`src/rtl/ireg_mp.sv`:
```
// ---------------------------------------------------------------------------------------------
// ireg_mp -- multi-ported integer register file for the RISC-V core.
//
// Provides NREAD synchronous read ports and NWRITE write ports. Reads use write-first
// bypassing, x0 is hardwired to zero, and an optional per-register busy scoreboard tracks
// pending writebacks. The block sits between decode (reads, reservations) and writeback
// (writes).
//
// Build option:
//   IREG_SCOREBOARD_EN  When defined, busy bits are stored, rsv_v/rsv_addr set them and
//                       rs_busy reports them. When undefined, there is no busy storage,
//                       rsv_v/rsv_addr are ignored and rs_busy is tied to 0.
//
// Ports:
//   clk       in   clock; all state updates on the rising edge
//   rst_n     in   asynchronous active-low reset
//   rs_addr   in   NREAD*AW     read address per port, sampled every cycle
//   rs_data   out  NREAD*XLEN   read data, 1-cycle latency
//   rs_busy   out  NREAD        addressed register has a pending write (combinational)
//   wr_v      in   NWRITE       write valid per port
//   wr_addr   in   NWRITE*AW    write address per port
//   wr_data   in   NWRITE*XLEN  write data per port
//   rsv_v     in   reserve rsv_addr (set busy) at the end of the cycle
//   rsv_addr  in   AW           register to reserve
// ---------------------------------------------------------------------------------------------
module ireg_mp #(
   parameter int unsigned XLEN   = 32,
   parameter int unsigned NREG   = 32,
   parameter int unsigned NREAD  = 2,
   parameter int unsigned NWRITE = 1,
   localparam int unsigned AW    = $clog2(NREG)
) (
   input  logic                          clk,
   input  logic                          rst_n,
   input  logic [NREAD*AW-1:0]           rs_addr,
   output logic signed [NREAD*XLEN-1:0]  rs_data,
   output logic [NREAD-1:0]              rs_busy,
   input  logic [NWRITE-1:0]             wr_v,
   input  logic [NWRITE*AW-1:0]          wr_addr,
   input  logic [NWRITE*XLEN-1:0]        wr_data,
   input  logic                          rsv_v,
   input  logic [AW-1:0]                 rsv_addr
);

   logic [XLEN-1:0] regs_q [NREG];

   logic [AW-1:0]   ra [NREAD];
   logic [AW-1:0]   wa [NWRITE];
   logic [XLEN-1:0] wd [NWRITE];

   always_comb begin
      for (int i = 0; i < NREAD; i++) ra[i] = rs_addr[i*AW +: AW];
      for (int k = 0; k < NWRITE; k++) begin
         wa[k] = wr_addr[k*AW +: AW];
         wd[k] = wr_data[k*XLEN +: XLEN];
      end
   end

   // Array write. Ascending port order means the highest-indexed port wins on a collision.
   // Entry 0 is never written, so it holds zero forever.
   always_ff @(posedge clk or negedge rst_n) begin
      if (!rst_n) begin
         for (int r = 0; r < NREG; r++) regs_q[r] <= '0;
      end else begin
         for (int k = 0; k < NWRITE; k++) begin
            if (wr_v[k] && (wa[k] != '0)) regs_q[wa[k]] <= wd[k];
         end
      end
   end

   // Read path: the array is read with the pre-write contents, and a same-cycle write to the
   // sampled address is captured separately so the output mux never re-reads the array.
   logic [XLEN-1:0]  rd_arr_d  [NREAD];
   logic [XLEN-1:0]  rd_arr_q  [NREAD];
   logic [XLEN-1:0]  byp_data_d[NREAD];
   logic [XLEN-1:0]  byp_data_q[NREAD];
   logic [NREAD-1:0] byp_hit_d;
   logic [NREAD-1:0] byp_hit_q;

   always_comb begin
      byp_hit_d = '0;
      for (int i = 0; i < NREAD; i++) begin
         rd_arr_d[i]   = regs_q[ra[i]];
         byp_data_d[i] = '0;
         for (int k = 0; k < NWRITE; k++) begin
            if (wr_v[k] && (wa[k] == ra[i]) && (ra[i] != '0)) begin
               byp_hit_d[i]  = 1'b1;
               byp_data_d[i] = wd[k];
            end
         end
      end
   end

   always_ff @(posedge clk or negedge rst_n) begin
      if (!rst_n) begin
         byp_hit_q <= '0;
         for (int i = 0; i < NREAD; i++) begin
            rd_arr_q[i]   <= '0;
            byp_data_q[i] <= '0;
         end
      end else begin
         byp_hit_q <= byp_hit_d;
         for (int i = 0; i < NREAD; i++) begin
            rd_arr_q[i]   <= rd_arr_d[i];
            byp_data_q[i] <= byp_data_d[i];
         end
      end
   end

   always_comb begin
      rs_data = '0;
      for (int i = 0; i < NREAD; i++) begin
         rs_data[i*XLEN +: XLEN] = byp_hit_q[i] ? byp_data_q[i] : rd_arr_q[i];
      end
   end

`ifdef IREG_SCOREBOARD_EN
   logic [NREG-1:0] busy_q;

   // Writes clear first; the reservation is applied last so a same-cycle reserve wins.
   always_ff @(posedge clk or negedge rst_n) begin
      if (!rst_n) begin
         busy_q <= '0;
      end else begin
         for (int k = 0; k < NWRITE; k++) begin
            if (wr_v[k]) busy_q[wa[k]] <= 1'b0;
         end
         if (rsv_v && (rsv_addr != '0)) busy_q[rsv_addr] <= 1'b1;
      end
   end

   // A write landing this cycle bypasses next cycle, so it already counts as ready.
   always_comb begin
      rs_busy = '0;
      for (int i = 0; i < NREAD; i++) begin
         logic wr_hit;
         wr_hit = 1'b0;
         for (int k = 0; k < NWRITE; k++) begin
            if (wr_v[k] && (wa[k] == ra[i])) wr_hit = 1'b1;
         end
         rs_busy[i] = busy_q[ra[i]] & ~wr_hit;
      end
   end
`else
   logic unused_rsv;
   assign unused_rsv = ^{rsv_v, rsv_addr};
   assign rs_busy    = '0;
`endif

endmodule
```
`config.mk`:
```
export PLATFORM = ihp-sg13g2
export DESIGN_NAME = ireg_mp
export DESIGN_NICKNAME = d
export VERILOG_FILES = /design/src/rtl/ireg_mp.sv
export SDC_FILE = /design/constraint.sdc
export NUM_CORES = 2
export LEC_CHECK = 0
export BUFFER_PORTS_ARGS = -buffer_cell sg13g2_buf_1
export CAP_MARGIN = 20
export CORE_MARGIN = 35
export CORE_UTILIZATION = 49
export CTS_CLUSTER_DIAMETER = 80
export DETAILED_ROUTE_END_ITERATION = 12
export PLACE_DENSITY = 0.76
export SLEW_MARGIN = 25
export SYNTH_ARGS = -nofsm -noshare
export SYNTH_HDL_FRONTEND = slang
export SYNTH_SLANG_ARGS = --single-unit
```
`constraint.sdc`:
```
create_clock -name clk -period 1 [get_ports clk]
set_input_delay 0.05 -clock clk [delete_from_list [all_inputs] [get_ports clk]]
set_output_delay 0.05 -clock clk [all_outputs]
set_load 0.02 [all_outputs]
```
==> flow_metrics.env <==
export IMPL_syn_to_final_growth_pct=21.48
export IMPL_yosys_warnings=1
export IMPL_regArea_um2=55080
export IMPL_status="finished with violations"
export IMPL_synth_top_cell_area_share_pct=49.67
export IMPL_max_freq_mhz=773.4
export IMPL_dpl_worst_slack_ns=-0.7360
export IMPL_finalCriticalPeriod_ns=1.293
export IMPL_setup_viol=73
export IMPL_via_per_inst=7.941
export IMPL_finalClockSkew_ns=0.01312
export IMPL_tns_ns=-12.27
export IMPL_relSlewSlack_pct=85.37
export IMPL_drv_fanout=1
export IMPL_reg2reg_slack_ns=-0.15
export IMPL_critPathMaxFanout=7
export IMPL_cp_start_kind="flop"
export IMPL_p_leak_nw=6948
export IMPL_drtPass1Iterations=5
export IMPL_clock_sinks=1122
export IMPL_ys_top_cells_by_area="dfrbpq_1 (50%), mux2_1 (20%), mux4_1 (12%)"
export IMPL_yosys_area_share_xor_xnor_pct=0.1049
export IMPL_overflow=0
export IMPL_r2r_start="regs_q[116]$_DFFE_PN0P_"
export IMPL_path_clk_slew_ns=0.03
export IMPL_final_fill_count=9794
export IMPL_synth_comb_area_leader="multiplexers"
export IMPL_min_period_over_period_pct=129.3
export IMPL_worst_slew_pin_slew_ns=0.3668
export IMPL_min_path_cells=5
export IMPL_final_util_pct=60.41
export IMPL_maxCapViolations=0
export IMPL_drt_iter0_markers=4042
export IMPL_antenna_left=0
export IMPL_setup_ws_ns=-0.2929
export IMPL_violations="max-fanout violations, negative setup slack"
export IMPL_clk_latency_ns=0.42
export IMPL_clockBufferDepth=4
export IMPL_synth_compound_area_share_pct=4.929
export IMPL_wl_per_cell_um=51.28
export IMPL_avgSynthCellArea_um2=25.21
export IMPL_drive_gt1_share_pct=20.91
export IMPL_numCtsBuffers=190
export IMPL_track_usage_pct=12.23
export IMPL_start_util_pct=49.73
export IMPL_antenna_found_initial=6
export IMPL_grt_max_degree=17
export IMPL_port_buffers=113
export IMPL_hold_viol_final=0
export IMPL_routed_wl_um=292600
export IMPL_holdCritPathClass="in2reg"
export IMPL_row_count=124
export IMPL_grt_pass1_wl_um=406400
export IMPL_multi_input_comb_area_um2=46450
export IMPL_synth_largest_area_cell="dfrbpq_1"
export IMPL_fin_nets=5747
export IMPL_drcViolationCount=0
export IMPL_worstPathRequired_ns=0.95
export IMPL_fp_dieH_um=545.2
export IMPL_synthMuxAreaShare_pct=31.77
export IMPL_die_w_um=545.2
export IMPL_synthCells=4390
export IMPL_critical_path_class="reg2out"
export IMPL_core_um2=222500
export IMPL_ys_ff_latch=1122
export IMPL_dieArea_um2=297300
export IMPL_final_max_slew_viol_count=0
export IMPL_rsz0062_at_grt="true"
export IMPL_nWellTaps=0
export IMPL_ir_drop_v=0.02100
export IMPL_yosysUniqueCellTypes=39
export IMPL_holdPathEnd="rd_arr_q[55]$_DFF_PN0_"
export IMPL_hpwl_um=220000
export IMPL_min_from="rs_addr[4]"
export IMPL_worst_r2r_path_depth=4
export IMPL_ys_seq_area_share_pct=49.67
export IMPL_ios=122
export IMPL_gp_congestion=0.5459
export IMPL_cts_tree="built"
export IMPL_end_kind="output port"
export IMPL_num_vias=45317
export IMPL_worstPathArrival_ns=1.24
export IMPL_synth_simple_area_share_pct=5.098
export IMPL_finalInstanceArea_um2=134400
export IMPL_cts_max_level=5
export IMPL_netlist_area_um2=110700
export IMPL_root_buffer="buf_16"
export IMPL_grt_pass1_vias=44568
export IMPL_synth_top_flop_cell="dfrbpq_1"
export IMPL_reg2reg_to="rd_arr_q[20]$_DFF_PN0_"
export IMPL_place_area_um2=122900
export IMPL_cellPowerDensity_nw_per_um2=1035
[registers in the layout, indices dropped and copies added, names as in the netlist]
register    count
byp_data_q     64
byp_hit_q       2
rd_arr_q       64
regs_q        992
[area by class of cell]
class	count	share of cell area, %
Clock buffer	203	6.850
Timing Repair Buffer	1639	17.54
Multi-Input combinational cell	2726	34.55
Sequential cell	1122	40.97
Tie cell	2	0.01080
Clock inverter	4	0.01890
Antenna cell	1	0.004049
Inverter	10	0.04859
[per-stage QoR]
| stage | total power, mW | hold slack (ns) | std cells |
|---|---|---|---|
| CTS | 137.8 | 0.01868 | 5681 |
| floorplan | 86.64 | 0.1470 | 4391 |
| detailed placement | 93.54 | 0.2323 | 5422 |
| global route | 141.8 | 0.03701 | 5706 |
| finish | 139.1 | 0.08937 | 5707 |
| global placement | 92.89 | 0.2241 | 5416 |
[placed cells by master, fill, tap and decap left out, types with 104 or more instances in the layout]
| cell type | instances |
|---|---|
| a221oi_1 | 104 |
| buf_1 | 740 |
| buf_16 | 314 |
| buf_2 | 266 |
| buf_4 | 142 |
| buf_8 | 344 |
| dfrbpq_1 | 1058 |
| mux2_1 | 1213 |
| mux4_1 | 337 |
| nand2_1 | 105 |
| nand2b_1 | 210 |
| o21ai_1 | 253 |
[power breakdown]
| group | switching [mW] | internal (mW) | total, mW |
|---|---|---|---|
| clock network | 14.6 | 29.5 | 44.1 |
| logic | 7.51 | 11.5 | 19.0 |
| registers | 4.43 | 71.5 | 76.0 |
[routing by layer]
layer	track usage, %	wire length [µm]	vias to the layer above
Metal3	20.06	132900	2520
Metal4	1.187	22090	81
Metal2	28.50	136900	22492
Metal5	0.01247	679	-
Metal1	-	-	20224
[worst max-delay path by stage]
| stage | start | end | cells past startpoint |
|---|---|---|---|
| global route | byp_hit_q[0]$_DFF_PN0_ | rs_data[13] | 4 |
| CTS | byp_hit_q[1]$_DFF_PN0_ | rs_data[54] | 4 |
| finish | byp_hit_q[1]$_DFF_PN0_ | rs_data[41] | 6 |
| floorplan | rs_addr[7] | rd_arr_q[11]$_DFF_PN0_ | 6 |
| detailed placement | rs_addr[1] | rd_arr_q[61]$_DFF_PN0_ | 12 |
| global placement | rs_addr[2] | rd_arr_q[58]$_DFF_PN0_ | 10 |
[cell families (layout without fill, tap and decap cells)]
| kind of cell | after synthesis | after routing |
|---|---|---|
| XOR/XNOR | 8 | 8 |
| AND/OR/NAND/NOR | 633 | 633 |
| other | 1 | 3 |
| AO/OA/AOI/OAI | 518 | 518 |
| flip-flops | 1122 | 1122 |
| buffers and inverters | 541 | 1856 |
| multiplexers | 1567 | 1567 |
[worst max-delay path, stage by stage (launching register included)]
cell,delay (ns)
dfrbpq_2,0.20
buf_16,0.09
buf_2,0.10
buf_8,0.09
buf_16,0.07
mux2_1,0.16
buf_2,0.11
[Yosys cell counts (72+ instances only)]
| library cell | count |
|---|---|
| o21ai_1 | 253 |
| nand2b_1 | 210 |
| a22oi_1 | 102 |
| dfrbpq_1 | 1122 |
| mux2_1 | 1230 |
| mux4_1 | 337 |
| buf_4 | 101 |
| and2_1 | 72 |
| buf_1 | 149 |
| a221oi_1 | 104 |
| nand2_1 | 107 |
| buf_8 | 224 |
[timing repair]
item | CTS | global route
setup buffers | 17 | 30
resized for setup | 160 | 92
hold buffers | 36 | 0
endpoints found under the setup margin | 97 | 95
pin swaps | 16 | 40
hold endpoints to repair | 179 | 0
Note: power is estimated with default switching activity, not from simulation.
